## src/rtl/sram_burst_reader_pkg.sv

```systemverilog
// Shared definitions for the SRAM burst reader: FSM encoding, skid-buffer
// depth and the occupancy projection used by the read-issue logic.
package sram_burst_reader_pkg;

  typedef enum logic [1:0] {
    ST_IDLE  = 2'd0,
    ST_READ  = 2'd1,
    ST_DRAIN = 2'd2
  } state_t;

  // Number of words the output skid buffer can hold.
  localparam int unsigned SKID_DEPTH   = 2;
  // Width of the skid-buffer fill count (0..SKID_DEPTH).
  localparam int unsigned SKID_COUNT_W = 2;

  // Words that will be buffered or waiting on the SRAM data bus after the
  // coming edge, given this cycle's pop, capture and bus-pending outcome.
  function automatic logic [2:0] next_occupancy(
    input logic [1:0] count,
    input logic       pop,
    input logic       push,
    input logic       pending
  );
    logic [2:0] occ;
    occ = {1'b0, count} - {2'b00, pop} + {2'b00, push} + {2'b00, pending};
    return occ;
  endfunction

endpackage

```

## src/rtl/stream_skid_fifo.sv

```systemverilog
// Two-entry valid/ready FIFO. The head entry is a register that drives the
// stream outputs directly, so data stays stable while the consumer stalls.
// The producer must not push when the FIFO is full and no pop happens.
module stream_skid_fifo
  import sram_burst_reader_pkg::*;
#(
  parameter int unsigned WIDTH = 9
) (
  input  logic                    i_clk,
  input  logic                    i_rst_n,
  input  logic                    i_push,
  input  logic [WIDTH-1:0]        i_push_data,
  input  logic                    i_ready,
  output logic                    o_valid,
  output logic [WIDTH-1:0]        o_data,
  output logic [SKID_COUNT_W-1:0] o_count
);

  logic [WIDTH-1:0] r_head_data;
  logic [WIDTH-1:0] r_tail_data;
  logic             r_head_valid;
  logic             r_tail_valid;
  logic             w_pop;

  assign w_pop   = r_head_valid & i_ready;
  assign o_valid = r_head_valid;
  assign o_data  = r_head_data;
  assign o_count = {1'b0, r_head_valid} + {1'b0, r_tail_valid};

  // Head always holds the oldest word; the tail only fills when the head is occupied.
  always_ff @(posedge i_clk or negedge i_rst_n) begin
    if (!i_rst_n) begin
      r_head_data  <= '0;
      r_tail_data  <= '0;
      r_head_valid <= 1'b0;
      r_tail_valid <= 1'b0;
    end else begin
      if (w_pop) begin
        if (r_tail_valid) begin
          r_head_data  <= r_tail_data;
          r_head_valid <= 1'b1;
          r_tail_valid <= i_push;
          if (i_push) begin
            r_tail_data <= i_push_data;
          end
        end else begin
          r_head_valid <= i_push;
          if (i_push) begin
            r_head_data <= i_push_data;
          end
        end
      end else if (i_push) begin
        if (!r_head_valid) begin
          r_head_data  <= i_push_data;
          r_head_valid <= 1'b1;
        end else if (!r_tail_valid) begin
          r_tail_data  <= i_push_data;
          r_tail_valid <= 1'b1;
        end
      end
    end
  end

endmodule

```

## src/rtl/sram_burst_reader.sv

```systemverilog
// Burst reader for one port of a synchronous SRAM. Issues sequential reads,
// absorbs the one-cycle read latency and presents the words as a valid/ready
// stream at one word per cycle when the consumer never stalls.
//
// Read pipeline: an issued address sits in r_addr ("address stage"); one edge
// later its data is on sramDataIn ("bus stage"). While no new address is issued
// the SRAM keeps returning the same word, so a bus-stage word that cannot be
// captured yet simply waits there without being lost.
module sram_burst_reader
  import sram_burst_reader_pkg::*;
#(
  parameter int unsigned nrOfAddressBits = 12,
  parameter int unsigned nrOfDataBits    = 8,
  parameter int unsigned nrOfLengthBits  = 12
) (
  input  logic                       clock,
  input  logic                       reset,
  input  logic                       startIn,
  input  logic [nrOfAddressBits-1:0] baseAddressIn,
  input  logic [nrOfLengthBits-1:0]  burstLengthIn,
  output logic                       busyOut,
  output logic                       doneOut,
  output logic [nrOfAddressBits-1:0] sramAddressOut,
  output logic                       sramWriteEnableOut,
  input  logic [nrOfDataBits-1:0]    sramDataIn,
  output logic [nrOfDataBits-1:0]    streamDataOut,
  output logic                       streamValidOut,
  output logic                       streamLastOut,
  input  logic                       streamReadyIn
);

  state_t                      r_state;
  logic [nrOfAddressBits-1:0]  r_addr;
  logic [nrOfLengthBits-1:0]   r_issue_left;
  logic                        r_a_valid;
  logic                        r_a_last;
  logic                        r_d_valid;
  logic                        r_d_last;
  logic                        r_busy;
  logic                        r_done;

  logic                        w_fifo_valid;
  logic [nrOfDataBits:0]       w_fifo_data;
  logic [SKID_COUNT_W-1:0]     w_fifo_count;
  logic                        w_head_last;
  logic                        w_pop;
  logic                        w_capture;
  logic                        w_d_next;
  logic [2:0]                  w_occ_next;
  logic                        w_issue;

  assign sramAddressOut     = r_addr;
  assign sramWriteEnableOut = 1'b0;
  assign busyOut            = r_busy;
  assign doneOut            = r_done;
  assign streamValidOut     = w_fifo_valid;
  assign streamDataOut      = w_fifo_data[nrOfDataBits-1:0];
  assign streamLastOut      = w_fifo_data[nrOfDataBits];
  assign w_head_last        = w_fifo_data[nrOfDataBits];

  // Capture and issue decisions: a new read is only issued if every word it
  // could meet on the way into the buffer is guaranteed a free slot.
  always_comb begin
    w_pop      = w_fifo_valid & streamReadyIn;
    w_capture  = r_d_valid & ~((w_fifo_count == 2'(SKID_DEPTH)) & ~w_pop);
    w_d_next   = r_a_valid | (r_d_valid & ~w_capture);
    w_occ_next = next_occupancy(w_fifo_count, w_pop, w_capture, w_d_next);
    if (r_state == ST_READ) begin
      w_issue = (w_occ_next <= 3'(SKID_DEPTH));
    end else begin
      w_issue = 1'b0;
    end
  end

  // Burst FSM together with the address/bus pipeline tracking and status flags.
  always_ff @(posedge clock or negedge reset) begin
    if (!reset) begin
      r_state      <= ST_IDLE;
      r_addr       <= '0;
      r_issue_left <= '0;
      r_a_valid    <= 1'b0;
      r_a_last     <= 1'b0;
      r_d_valid    <= 1'b0;
      r_d_last     <= 1'b0;
      r_busy       <= 1'b0;
      r_done       <= 1'b0;
    end else begin
      r_d_valid <= w_d_next;
      if (r_a_valid) begin
        r_d_last <= r_a_last;
      end
      r_a_valid <= 1'b0;
      r_done    <= 1'b0;
      case (r_state)
        ST_IDLE: begin
          if (startIn) begin
            if (burstLengthIn != '0) begin
              r_addr       <= baseAddressIn;
              r_issue_left <= burstLengthIn - nrOfLengthBits'(1);
              r_a_valid    <= 1'b1;
              r_a_last     <= (burstLengthIn == nrOfLengthBits'(1));
              r_busy       <= 1'b1;
              if (burstLengthIn == nrOfLengthBits'(1)) begin
                r_state <= ST_DRAIN;
              end else begin
                r_state <= ST_READ;
              end
            end else begin
              r_done <= 1'b1;
            end
          end
        end
        ST_READ: begin
          if (w_issue) begin
            r_addr       <= r_addr + nrOfAddressBits'(1);
            r_issue_left <= r_issue_left - nrOfLengthBits'(1);
            r_a_valid    <= 1'b1;
            r_a_last     <= (r_issue_left == nrOfLengthBits'(1));
            if (r_issue_left == nrOfLengthBits'(1)) begin
              r_state <= ST_DRAIN;
            end
          end
        end
        ST_DRAIN: begin
          if (w_pop && w_head_last) begin
            r_done  <= 1'b1;
            r_busy  <= 1'b0;
            r_state <= ST_IDLE;
          end
        end
        default: begin
          r_busy  <= 1'b0;
          r_state <= ST_IDLE;
        end
      endcase
    end
  end

  stream_skid_fifo #(
    .WIDTH (nrOfDataBits + 1)
  ) u_skid (
    .i_clk       (clock),
    .i_rst_n     (reset),
    .i_push      (w_capture),
    .i_push_data ({r_d_last, sramDataIn}),
    .i_ready     (streamReadyIn),
    .o_valid     (w_fifo_valid),
    .o_data      (w_fifo_data),
    .o_count     (w_fifo_count)
  );

endmodule

```

## config.mk

```make
export PLATFORM = ihp-sg13g2
export DESIGN_NAME = sram_burst_reader
export DESIGN_NICKNAME = d
export VERILOG_FILES = /design/src/rtl/sram_burst_reader_pkg.sv /design/src/rtl/stream_skid_fifo.sv /design/src/rtl/sram_burst_reader.sv
export SDC_FILE = /design/constraint.sdc
export NUM_CORES = 1
export LEC_CHECK = 0
export CORE_MARGIN = 35
export CORE_UTILIZATION = 60
export DETAILED_ROUTE_END_ITERATION = 10
export DONT_BUFFER_PORTS = 1
export PLACE_DENSITY_LB_ADDON = 0.05
export SKIP_CTS_REPAIR_TIMING = 1
export SLEW_MARGIN = 20
export SYNTH_ARGS = -nofsm -noshare
export SYNTH_HDL_FRONTEND = slang
export SYNTH_SLANG_ARGS = --single-unit
export TNS_END_PERCENT = 1
```

## constraint.sdc

```tcl
create_clock -name clock -period 1.84 [get_ports clock]
set_input_delay 0.184 -clock clock [delete_from_list [all_inputs] [get_ports clock]]
set_output_delay 0.184 -clock clock [all_outputs]
set_load 0.1 [all_outputs]
```

# Word-level counts from Yosys, hierarchy flattened
# Cells that the tools add are included.
dict set report word_totals {
  ff_bits 52
  inputBits 36
  output_inout_bits 25
  word_cells 106
}
dict set report op_classes {
  addsub 7
  magnitude_cmp 1
  n_eq_ne 14
  mux 49
  bitwise 9
  reduce_logical 13
}
# op n
set op_table {}
lappend op_table {{2-to-1 mux 9 bit} 10}
lappend op_table {{2-to-1 mux 12 bit} 6}
lappend op_table {{case mux 12 bit (2 select lines)} 2}
lappend op_table {{== test 12 x 1 -> 1 bit (second input constant)} 2}
lappend op_table {{subtractor 12 x 1 -> 12 bit (second input constant)} 2}
lappend op_table {{2-to-1 mux 1 bit} 20}
lappend op_table {{adder 12 x 1 -> 12 bit (second input constant)} 1}
lappend op_table {{2-to-1 mux 2 bit} 6}
lappend op_table {{inequality test 2 bit (second input constant)} 6}
lappend op_table {{nonzero test 12 bit} 1}
lappend op_table {{AND reduction 5 bit} 2}
lappend op_table {{AND reduction 4 bit} 2}
lappend op_table {{nonzero test 2 bit} 4}
lappend op_table {{adder 3 x 1 -> 3 bit} 2}
lappend op_table {{inequality test 2 x 1 -> 1 bit (second input constant)} 3}
lappend op_table {{case mux 1 bit (2 select lines)} 3}
lappend op_table {{case mux 2 bit (3 select lines)} 1}
lappend op_table {{bitwise AND 1 bit} 4}
lappend op_table {{== test 2 bit (second input constant)} 2}
lappend op_table {{inverter 1 bit} 4}
lappend op_table {{less-or-equal comparator 3 x 2 -> 1 bit (second input constant)} 1}
lappend op_table {{case mux 1 bit (3 select lines)} 1}
lappend op_table {{AND reduction 3 bit} 1}
lappend op_table {{subtractor 2 x 1 -> 3 bit} 1}
lappend op_table {{6 further kinds} 6}

# Logic depth before layout (Yosys ltp)
# Gate-level depths: netlist of run 1.
dict set report logic_depth {
  ltp_word 13
  ltp_mapped 10
  mapped_depth_nobuf 7
}

# By module
# A second synthesis of run 1 with hierarchy kept.
dict set report hier_totals {
  hier_cells 371
  area_unflattened_um2 5693.2
}
# mod instances cells_per_inst area_per_inst_um2 seq_area_each_um2
set by_module_without_submodules {}
lappend by_module_without_submodules {sram_burst_reader 1 257 3702.8 1567.6}
lappend by_module_without_submodules {stream_skid_fifo 1 114 1990.4 979.8}

# Least setup slack after synthesis of run 1
# Ideal clock, no wire load.
dict set report synth_timing {
  path_kind {reg2reg}
  from {register u_skid.r_head_valid, in the netlist u_skid.o_valid}
  to {register r_issue_left[5]}
  setup_ps 119
  arrival_ps 1434
  required_time_ps 1721
  slack_ps 287
  path_stages_with_launch 10
  n_path_buf 3
  period_less_slack_ps 1553
  cell_sequence {dfrbpq_1 nor2b_1 nand3_1 nand3_1 and2_1 buf_8 inv_8 buf_16 buf_16 a21o_1}
}
dict set report synth_between {
  elab_chain_cells 13
  word_cells_on_any_way 17
  classes_between {4 x add/sub; 1 x order compare; 2 x eq/ne; 1 x mux; 8 x bitwise; 1 x reduce/logical}
}
# item line_no
set synth_lines {}
lappend synth_lines {{from (decl)} stream_skid_fifo.sv:21} ;# logic r_head_valid;
lappend synth_lines {{from (signal assigned)} stream_skid_fifo.sv:47} ;# r_head_valid <= i_push;
lappend synth_lines {{parallel branches: the longest is 8 deep, another holds adder 3 x 1 -> 3 bit} n/a}
lappend synth_lines {{adder 3 x 1 -> 3 bit *} sram_burst_reader_pkg.sv:25} ;# occ = {1'b0, count} - {2'b00, pop} + {2'b00, push} + {2'b00, pending};
lappend synth_lines {{less-or-equal comparator 3 x 2 -> 1 bit *} sram_burst_reader.sv:69} ;# w_issue = (w_occ_next <= 3'(SKID_DEPTH));
lappend synth_lines {{2-to-1 mux 1 bit *} sram_burst_reader.sv:68} ;# if (r_state == ST_READ) begin
lappend synth_lines {{inequality test 2 bit (no source line) *} n/a}
lappend synth_lines {{AND reduction 4 bit (no source line) *} n/a}
lappend synth_lines {{to (signal assigned)} sram_burst_reader.sv:99} ;# r_issue_left <= burstLengthIn - nrOfLengthBits'(1);
lappend synth_lines {{to (signal assigned)} sram_burst_reader.sv:116} ;# r_issue_left <= r_issue_left - nrOfLengthBits'(1);
lappend synth_lines {{to (decl)} sram_burst_reader.sv:34} ;# logic [nrOfLengthBits-1:0] r_issue_left;
# Every way passes the cells marked *.
# A chain may end at the register's enable or synchronous reset.

# Worst setup path after layout of run 1
dict set report layout_timing {
  from {register u_skid.r_head_valid, in the netlist u_skid.o_valid}
  to {register r_issue_left[10]}
}
# Same word-level chain as after synthesis.

==> run_results.csv, run 1 <==
group,metric,value,unit
pwr,power.leakage,0.216,µW
pwr,power_switching_share,0.404,
die,rows,24,
die,die_area,0.0269,mm²
synthesis,synth_nets,346,
critical_path,crit_chain,"nor2b_1 > nand3_1 > nand3_1 > and2_1 > buf_1 > buf_2 > o21ai_1 > o21ai_1",
detailed_routing,avgViaCountPerCell,6.91,
clock_tree,clk_latency,0.24,ns
pwr,peakVddDrop,7.38,mV
layout,syn2layout_area_growth,2.91,%
clock_tree,htree_levels,3,
sta,fin_crit,1.48,ns
critical_path,required,1.95,ns
die,die_w,164,µm
sta,layout_worst_path_cycle_share,0.804,
critical_path,crit_path_max_fanout,8,
grt,grt_pass1_wl,16400,µm
pwr,switchingPower,2130,µW
critical_path,cp.arrival,1.59,ns
layout,fillers,435,
die,die_y,164,µm
synthesis,synth_top_cell_area_share,0.481,
layout,drive_gt1_frac,0.0324,
grt,grt_max_degree,53,
pwr,powerDensity,965,mW/mm²
placed_design,port-buffer-count,0,
grt,antenna_found_initial,0,
die,tap_cells,0,
synthesis,synthTopCellsByArea,"dfrbpq_1 (48%), mux2_1 (9.6%), o21ai_1 (6.3%), a21oi_1 (4.5%), nand2_1 (2.9%)",
critical_path,critPathLaunchType,"flip-flop",
synthesis,syn_inst,310,
critical_path,reg2regPathDepth,8,
synthesis,post-synth-top-count-cell,"dfrbpq_1",
grt,grt_pass1_vias,2347,
clock_tree,cts.sinks,52,
sta,rsz0062_at_grt,"no",
detailed_routing,drc,0,
detailed_routing,metal2Wirelength,5660,µm
sta,fin_tns_setup,0,ns
sta,hold_violations,0,
layout,n_antenna_cell,0,
detailed_routing,vias,2349,
synthesis,synth-main-ff-cell,"dfrbpq_1",
synthesis,yosysWarnings,1,
clock_tree,clk_pin_slew_worst_paths,0.05,ns
sta,max_freq,676,MHz
flow_run,drv_cap,0,
synthesis,synth_seq_area_share,0.481,
worst_hold_path,min_path_type,"input pin to flip-flop",
critical_path,crit_type,"flip-flop to flip-flop",
layout,finish.net_count,374,
detailed_routing,wl_metal4,439,µm
die,coreArea,0.00849,mm²
clock_tree,clk_path_buf_depth,2,
sta,skew,0.00493,ns
sta,max_slew_margin,0.796,
pwr,clockPowerShare,0.082,
critical_path,path_depth,8,
clock_tree,cts_tree,"built",
sta,setup_viol,0,
die,pin_count,61,
detailed_routing,wire_per_inst,32.0,µm
pwr,power,5260,µW
synthesis,yosysUniqueCellTypes,31,
synthesis,syn_area,0.00530,mm²
critical_path,cpLargestDelayFamily,"simple AND/OR/NAND/NOR gates",
pwr,p_int,3130,µW
layout,fin_util,0.642,
grt,grt.total_usage,0.0551,
worst_hold_path,hold_depth,1,
sta,fanout_violations,0,
sta,worst_pin_slew,0.512,ns
placed_design,gp_congestion,0.510,
detailed_routing,drt_wl_total,10900,µm
clock_tree,cts_buffers,9,
sta,maxSlewViolCount,0,
synthesis,synth.avg_cell_area,17.1,µm²
critical_path,critPathBufInv,2,
detailed_routing,antenna_left,0,
placed_design,placedCellCount,327,
layout,instances_no_fill,340,
status,status,"finished clean",
layout,multi_input_area,0.00243,mm²
synthesis,synthTopCellsByCount,"dfrbpq_1 (52), o21ai_1 (37), mux2_1 (28), a21oi_1 (26)",
clock_tree,clockRootBuffer,"buf_4",
detailed_routing,drt-initial-drc-count,181,
layout,regArea,0.00255,mm²
critical_path,crit_path_max_incr_delay,0.25,ns
placed_design,dp_hpwl,8400,µm
pwr,power_frac_comb,0.356,
detailed_routing,metal3_length,4790,µm
critical_path,slowest_stage,"and2_1",
pwr,seqPwrFrac,0.562,
synthesis,synth_top_cell_by_area,"dfrbpq_1",
grt,overflow,0,
synthesis,ys_ff_latch,52,
detailed_routing,firstDrtPassIters,4,
die,start_util,0.624,
critical_path,end_kind,"flip-flop",
==> layout make-up <==
cell class,instances,area share
sequential,52,0.467
multi-input combinational,231,0.447
timing repair buffer,33,0.0443
clock buffer,9,0.0240
inverter,10,0.0123
clock inverter,4,0.00399
tie,1,0.00133
==> path summary, 6_finish.rpt <==
check | startpoint | endpoint | slack [ns]
max | u_skid.o_valid | r_issue_left[10] | 0.36
min | streamReadyIn | u_skid.r_tail_valid | 0.03
max reg2reg | u_skid.o_valid | r_issue_left[10] | 0.36
min reg2reg | r_issue_left[3] | r_issue_left[3] | 0.31
max in group asynchronous | reset | busyOut | 1.75
min in group asynchronous | reset | sramAddressOut[6] | 0.05
==> worst register-to-register path, stage delays in order, from the launching register on <==
cell	delay, ns
dfrbpq_1	0.22
nor2b_1	0.18
nand3_1	0.14
nand3_1	0.10
and2_1	0.25
buf_1	0.21
buf_2	0.14
o21ai_1	0.07
o21ai_1	0.04
==> cells by family (layout without fill, tap and decap cells) <==
logic type	count (synthesis)	count (layout)	synth area share
simple gates	117	117	0.199
mux	28	28	0.0959
buf+inv	26	56	0.0579
flops	52	52	0.481
xor+xnor	4	4	0.0110
compound gates	82	82	0.154
other cells	1	1	0.00137
==> sequential cells by signal, summed over array words and instances (netlist names) <==
name,cells
busyOut,1
doneOut,1
r_a_last,1
r_a_valid,1
r_d_last,1
r_d_valid,1
r_issue_left,12
r_state,2
sramAddressOut,12
u_skid.o_data,9
u_skid.o_valid,1
u_skid.r_tail_data,9
u_skid.r_tail_valid,1
==> cells in the final DEF, fill, tap and decap left out <==
cell type  netlist  routed
a21o_1          11      11
a21oi_1         26      26
a221oi_1         5       5
a22oi_1          3       3
and2_1           5       5
and3_1           4       4
and4_1           1       1
buf_1           10      32
buf_2            0       1
buf_4            2       9
dfrbpq_1        52      52
inv_1            9      13
inv_8            1       1
mux2_1          28      28
nand2_1         21      21
nand2b_1        11      11
nand3_1         10      10
nand3b_1         2       2
nand4_1          7       7
nor2_1          21      21
nor2b_1          6       6
nor3_1          14      14
nor4_1           5       5
o21ai_1         37      37
or2_1            6       6
or3_1            2       2
or4_1            2       2
tielo            1       1
xnor2_1          2       2
xor2_1           2       2
==> power groups by stage <==
stage	Combinational, µW	Sequential (µW)	Clock (µW)
global route	2050	3010	489
detailed placement	1870	2990	0
CTS	1880	2970	444
floorplan	1290	3310	0
global placement	1850	2970	0
finish	1870	2960	431
==> stage by stage <==
stage / worst slack [ns] / hold slack, ns / instance area [µm²]
2_1_floorplan: 0.287 / 0.266 / 5300
3_3_place_gp: 0.254 / 0.271 / 5300
3_5_place_dp: 0.191 / 0.274 / 5300
4_1_cts: 0.356 / 0.0179 / 5450
5_1_grt: 0.239 / 0.00292 / 5450
6_report: 0.360 / 0.0260 / 5450
==> metal layers <==
metal | part of all wire | GRT usage
Metal5 | 0 | 0
Metal4 | 0.040 | 0.00134
Metal3 | 0.44 | 0.0849
Metal2 | 0.52 | 0.140
Note: power is estimated with default switching activity, not from simulation.
==> inputs of run 2 (changes only) <==
--- a/config.mk
+++ b/config.mk
@@ -6,7 +6,7 @@
 export NUM_CORES = 1
 export LEC_CHECK = 0
 export CORE_MARGIN = 35
-export CORE_UTILIZATION = 60
+export CORE_UTILIZATION = 56
 export DETAILED_ROUTE_END_ITERATION = 10
 export DONT_BUFFER_PORTS = 1
 export PLACE_DENSITY_LB_ADDON = 0.05
==> constraint.sdc (replaced) <==
create_clock -name clock -period 1.32 [get_ports clock]
set_input_delay 0.132 -clock clock [delete_from_list [all_inputs] [get_ports clock]]
set_output_delay 0.132 -clock clock [all_outputs]
set_load 0.1 [all_outputs]
==> run_results.csv, run 2 (synthesis gave the netlist of run 1 again) <==
group,metric,value,unit
status,status,"finished clean",
die,coreArea,0.00880,mm²
die,pin_count,61,
clock_tree,htree_levels,3,
grt,grt_pass1_wl,16800,µm
worst_hold_path,min_path_type,"input pin to async pin",
layout,drive_gt1_frac,0.0759,
sta,setup_viol,0,
sta,timing.final.ws_setup,0.0710,ns
sta,layout_worst_path_cycle_share,0.946,
die,start_util,0.602,
pwr,seqPwrFrac,0.461,
detailed_routing,firstDrtPassIters,4,
clock_tree,clk_pin_slew_worst_paths,0.05,ns
placed_design,pre_cts_ws,-0.0782,ns
critical_path,cp.arrival,1.34,ns
clock_tree,cts_buffers,9,
detailed_routing,drt-initial-drc-count,179,
die,die_area,0.0280,mm²
clock_tree,clk_latency,0.23,ns
layout,finish.net_count,401,
critical_path,slowest_stage,"dfrbpq_2",
detailed_routing,drc,0,
sta,max_slew_margin,0.797,
sta,rsz0062_at_grt,"no",
layout,multi_input_area,0.00244,mm²
pwr,power_switching_share,0.397,
grt,overflow,0,
layout,most-common-layout-cells,"buf_1 (49), dfrbpq_1 (46), o21ai_1 (37)",
placed_design,gp_congestion,0.516,
placed_design,port-buffer-count,0,
critical_path,critPathLaunchType,"flip-flop",
critical_path,cp_common_cell,"nand3_1",
layout,syn2layout_area_growth,9.11,%
pwr,switchingPower,3040,µW
detailed_routing,antenna_left,0,
sta,fin_crit,1.25,ns
critical_path,r2r_setup_slack,0.07,ns
placed_design,dpl_cell_area,0.00555,mm²
layout,fin_util,0.657,
placed_design,dp_hpwl,8790,µm
placed_design,placedCellCount,351,
clock_tree,clk_path_buf_depth,2,
pwr,power,7660,µW
pwr,peakVddDrop,6.91,mV
detailed_routing,avgViaCountPerCell,6.67,
grt,grt.total_usage,0.0532,
critical_path,crit_path_max_fanout,6,
pwr,p_int,4620,µW
die,die_w,167,µm
layout,stdcell_area,0.00578,mm²
critical_path,crit_path_max_incr_delay,0.20,ns
sta,maxSlewViolCount,0,
detailed_routing,vias,2463,
clock_tree,clockRootBuffer,"buf_4",
sta,hold_violations,0,
layout,final_common_cell,"buf_1",
die,tap_cells,0,
grt,antenna_found_initial,0,
die,die_y,167,µm
grt,grt_max_degree,53,
die,rows,24,
pwr,power.leakage,0.220,µW
clock_tree,cts_tree,"built",
layout,n_antenna_cell,0,
detailed_routing,wire_per_inst,30.2,µm
grt,grt_pass1_vias,2400,
sta,max_freq,801,MHz
critical_path,crit_type,"flip-flop to flip-flop",
flow_run,drv_cap,0,
pwr,powerDensity,1320,mW/mm²
detailed_routing,drt_wl_total,11100,µm
layout,instances_no_fill,369,
sta,fanout_violations,0,
critical_path,end_kind,"flip-flop",
sta,skew,0.00720,ns
pwr,power_frac_comb,0.457,
critical_path,crit_chain,"nor2b_1 > nand3_1 > nand3_1 > and2_2 > buf_1 > o21ai_1 > a221oi_1",
pwr,clockPowerShare,0.082,
layout,fillers,430,
layout,regArea,0.00256,mm²
clock_tree,cts.sinks,52,
critical_path,required,1.41,ns
sta,worst_pin_slew,0.510,ns
run 2: cell count changes in the layout (fill, tap and decap cells not counted), moves of 2 or more:
cell / change
dlygate4sd3_1: +3
buf_4: +2
dfrbpq_2: +6
buf_1: +17
buf_8: +3
dfrbpq_1: -6
buf_2: +4
run 2: worst paths after layout:
check                      cells after the start          startpoint                  to
min in group clock                             2    baseAddressIn[3]   sramAddressOut[3]
max                                            7      u_skid.o_valid   sramAddressOut[4]
min                                            0               reset   sramAddressOut[5]
max reg2reg                                    7      u_skid.o_valid   sramAddressOut[4]
max in group asynchronous                      1               reset     r_issue_left[7]
min reg2reg                                    2  sramAddressOut[11]  sramAddressOut[11]
run 2: worst max-delay path, delay by kind of cell (launching register included):
family / cells / cell delay, ns
simple gates: 4 / 0.54
compound gates: 2 / 0.21
flops: 1 / 0.20
buf+inv: 1 / 0.16
run 2: layout make-up:
type,count,area share
tie cells,1,0.00126
clock inverters,4,0.00377
flip-flops and latches,52,0.443
clock buffers,11,0.0251
inverters,10,0.0116
multi-input cells,231,0.423
repair buffers,60,0.0926
run 2: per-stage QoR:
step                      hold slack, ns  setup TNS [ns]
final                           0.000558               0
after global routing             0.00268               0
after CTS                        -0.0316               0
after global placement             0.218               0
after detailed placement           0.223          -0.290
after floorplan                    0.214          -0.860
run 2: power by group through the flow:
stage	clock (µW)	combinational, µW	sequential, µW
floorplan	0	1790	4630
global placement	0	3450	3540
detailed placement	0	3490	3560
CTS	646	3500	3530
global route	694	3760	3600
finish	625	3500	3530
run 2: layer usage:
metal | global-route usage | up-vias | routed length [µm] | part of all wire
Metal2 | 0.132 | 1139 | 5790 | 0.52
Metal4 | 0 | 0 | 352 | 0.032
Metal5 | 0 | - | 0 | 0
Metal3 | 0.0851 | 61 | 4990 | 0.45
Metal1 | - | 1263 | - | -
==> inputs of run 3 (changes only) <==
--- a/config.mk
+++ b/config.mk
@@ -9,7 +9,8 @@
 export CORE_UTILIZATION = 56
 export DETAILED_ROUTE_END_ITERATION = 10
 export DONT_BUFFER_PORTS = 1
-export PLACE_DENSITY_LB_ADDON = 0.05
+export PLACE_DENSITY = 0.77
+export SETUP_SLACK_MARGIN = 0.3
 export SKIP_CTS_REPAIR_TIMING = 1
 export SLEW_MARGIN = 20
 export SYNTH_ARGS = -nofsm -noshare
==> run_results.csv, run 3 (synthesis gave the netlist of run 1 again) <==
group,metric,value,unit
status,status,"finished with violations",
status,violations,"negative hold slack",
pwr,power.leakage,0.216,µW
layout,stdcell_area,0.00583,mm²
grt,grt.total_usage,0.0523,
placed_design,dp_hpwl,8670,µm
layout,final_common_cell,"buf_1",
grt,grtUsagemetal3,0.0821,
sta,maxSlewViolCount,0,
die,coreArea,0.00880,mm²
sta,rsz0062_at_grt,"yes",
layout,most-common-layout-cells,"buf_1 (53), dfrbpq_1 (47), o21ai_1 (37)",
detailed_routing,wire_per_inst,29.9,µm
die,tap_cells,0,
sta,timing.final.ws_setup,0.122,ns
critical_path,reg2regPathDepth,7,
layout,fillers,452,
placed_design,pre_cts_ws,-0.0116,ns
grt,overflow,0,
critical_path,crit_type,"flip-flop to flip-flop",
grt,busiest_layer,"Metal2",
flow_run,drv_cap,0,
sta,fanout_violations,0,
sta,fin_crit,1.20,ns
sta,setup_viol,0,
layout,multi_input_area,0.00245,mm²
critical_path,rr_startpoint,"u_skid.o_valid",
critical_path,reg2reg_to,"r_issue_left[9]",
grt,grt_pass1_vias,2379,
sta,whs,-0.000121,ns
sta,worst_pin_slew,0.471,ns
critical_path,required,1.45,ns
layout,n_antenna_cell,0,
grt,antenna_found_initial,0,
clock_tree,clk_pin_slew_worst_paths,0.05,ns
die,rows,24,
critical_path,end_kind,"flip-flop",
detailed_routing,avgViaCountPerCell,6.64,
placed_design,dpl_cell_area,0.00551,mm²
detailed_routing,firstDrtPassIters,4,
sta,max_freq,835,MHz
detailed_routing,drc,0,
detailed_routing,vias,2497,
clock_tree,clk_path_buf_depth,2,
critical_path,cp.arrival,1.32,ns
detailed_routing,drt-initial-drc-count,194,
placed_design,gp_congestion,0.528,
clock_tree,clk_latency,0.24,ns
pwr,peakVddDrop,9.69,mV
layout,syn2layout_area_growth,10.0,%
clock_tree,cts_tree,"built",
grt,grt_pass1_wl,16600,µm
clock_tree,htree_levels,3,
layout,regArea,0.00256,mm²
critical_path,crit_path_max_fanout,7,
layout,fin_util,0.662,
worst_hold_path,min_path_type,"input pin to async pin",
grt,metal2_usage,0.132,
critical_path,critPathLaunchType,"flip-flop",
pwr,powerDensity,1320,mW/mm²
grt,use_metal4,0,
sta,layout_worst_path_cycle_share,0.907,
grt,grt_max_degree,53,
critical_path,r2r_setup_slack,0.12,ns
layout,drive_gt1_frac,0.0798,
die,die_y,167,µm
clock_tree,cts.sinks,52,
die,die_w,167,µm
die,start_util,0.602,
sta,hold_violations,1,
sta,max_slew_margin,0.812,
detailed_routing,antenna_left,0,
die,die_area,0.0280,mm²
detailed_routing,drt_wl_total,11200,µm
layout,finish.net_count,407,
clock_tree,clockRootBuffer,"buf_4",
sta,skew,0.00934,ns
pwr,power,7700,µW
placed_design,port-buffer-count,0,
die,pin_count,61,
clock_tree,cts_buffers,9,
run 3: cell count changes in the layout (fill, tap and decap cells not counted):
cell | before | now
dlygate4sd3_1 | 3 | 5
buf_8 | 3 | 1
buf_2 | 5 | 8
buf_1 | 49 | 53
dfrbpq_2 | 6 | 5
nand2_2 | 0 | 1
dfrbpq_1 | 46 | 47
nor2b_2 | 0 | 1
nor2b_1 | 6 | 5
nand2_1 | 21 | 20
run 3: stage by stage:
stage | hold slack, ns | TNS, ns | std cells
after global placement | 0.220 | 0 | 351
final | -0.000121 | 0 | 376
after detailed placement | 0.224 | -0.0116 | 351
after floorplan | 0.214 | -0.860 | 310
after global routing | 0.00339 | 0 | 376
after CTS | -0.0388 | 0 | 367
run 3: final cells by class:
type	count	share of cell area
flip-flops and latches	52	0.439
multi-input cells	231	0.421
repair buffers	66	0.0978
clock buffers	12	0.0262
inverters	10	0.0115
clock inverters	4	0.00374
tie cells	1	0.00125
run 3: per-layer routing:
layer | vias to the layer above | routed length, µm
Metal5 | - | 0
Metal4 | 0 | 288
Metal3 | 56 | 4980
Metal2 | 1172 | 5980
Metal1 | 1269 | -
run 3: worst max-delay path by stage:
stage                      from                 to  slack [ns]  cells after the start
3_5_place_dp   burstLengthIn[7]  sramAddressOut[4]       -0.01                      7
5_1_grt          u_skid.o_valid  sramAddressOut[3]        0.04                      7
4_1_cts          u_skid.o_valid  sramAddressOut[4]        0.04                      7
2_1_floorplan  burstLengthIn[3]    r_issue_left[5]       -0.08                     10
6_report         u_skid.o_valid    r_issue_left[9]        0.12                      7
3_3_place_gp   burstLengthIn[7]  sramAddressOut[4]        0.02                      7
run 3: power by group:
part / switching, µW / total (µW) / internal, µW
Combinational: 2340 / 3490 / 1140
Clock: 366 / 653 / 286
Sequential: 373 / 3560 / 3190
Total: 3080 / 7700 / 4610
run 3: worst max-delay path, stage by stage (launching register included):
cell and delay (ns):
dfrbpq_2 0.20, nor2b_2 0.09, o21ai_1 0.12, nand3_1 0.14, and2_2 0.16, buf_4 0.11
nor4_1 0.15, a21o_1 0.10
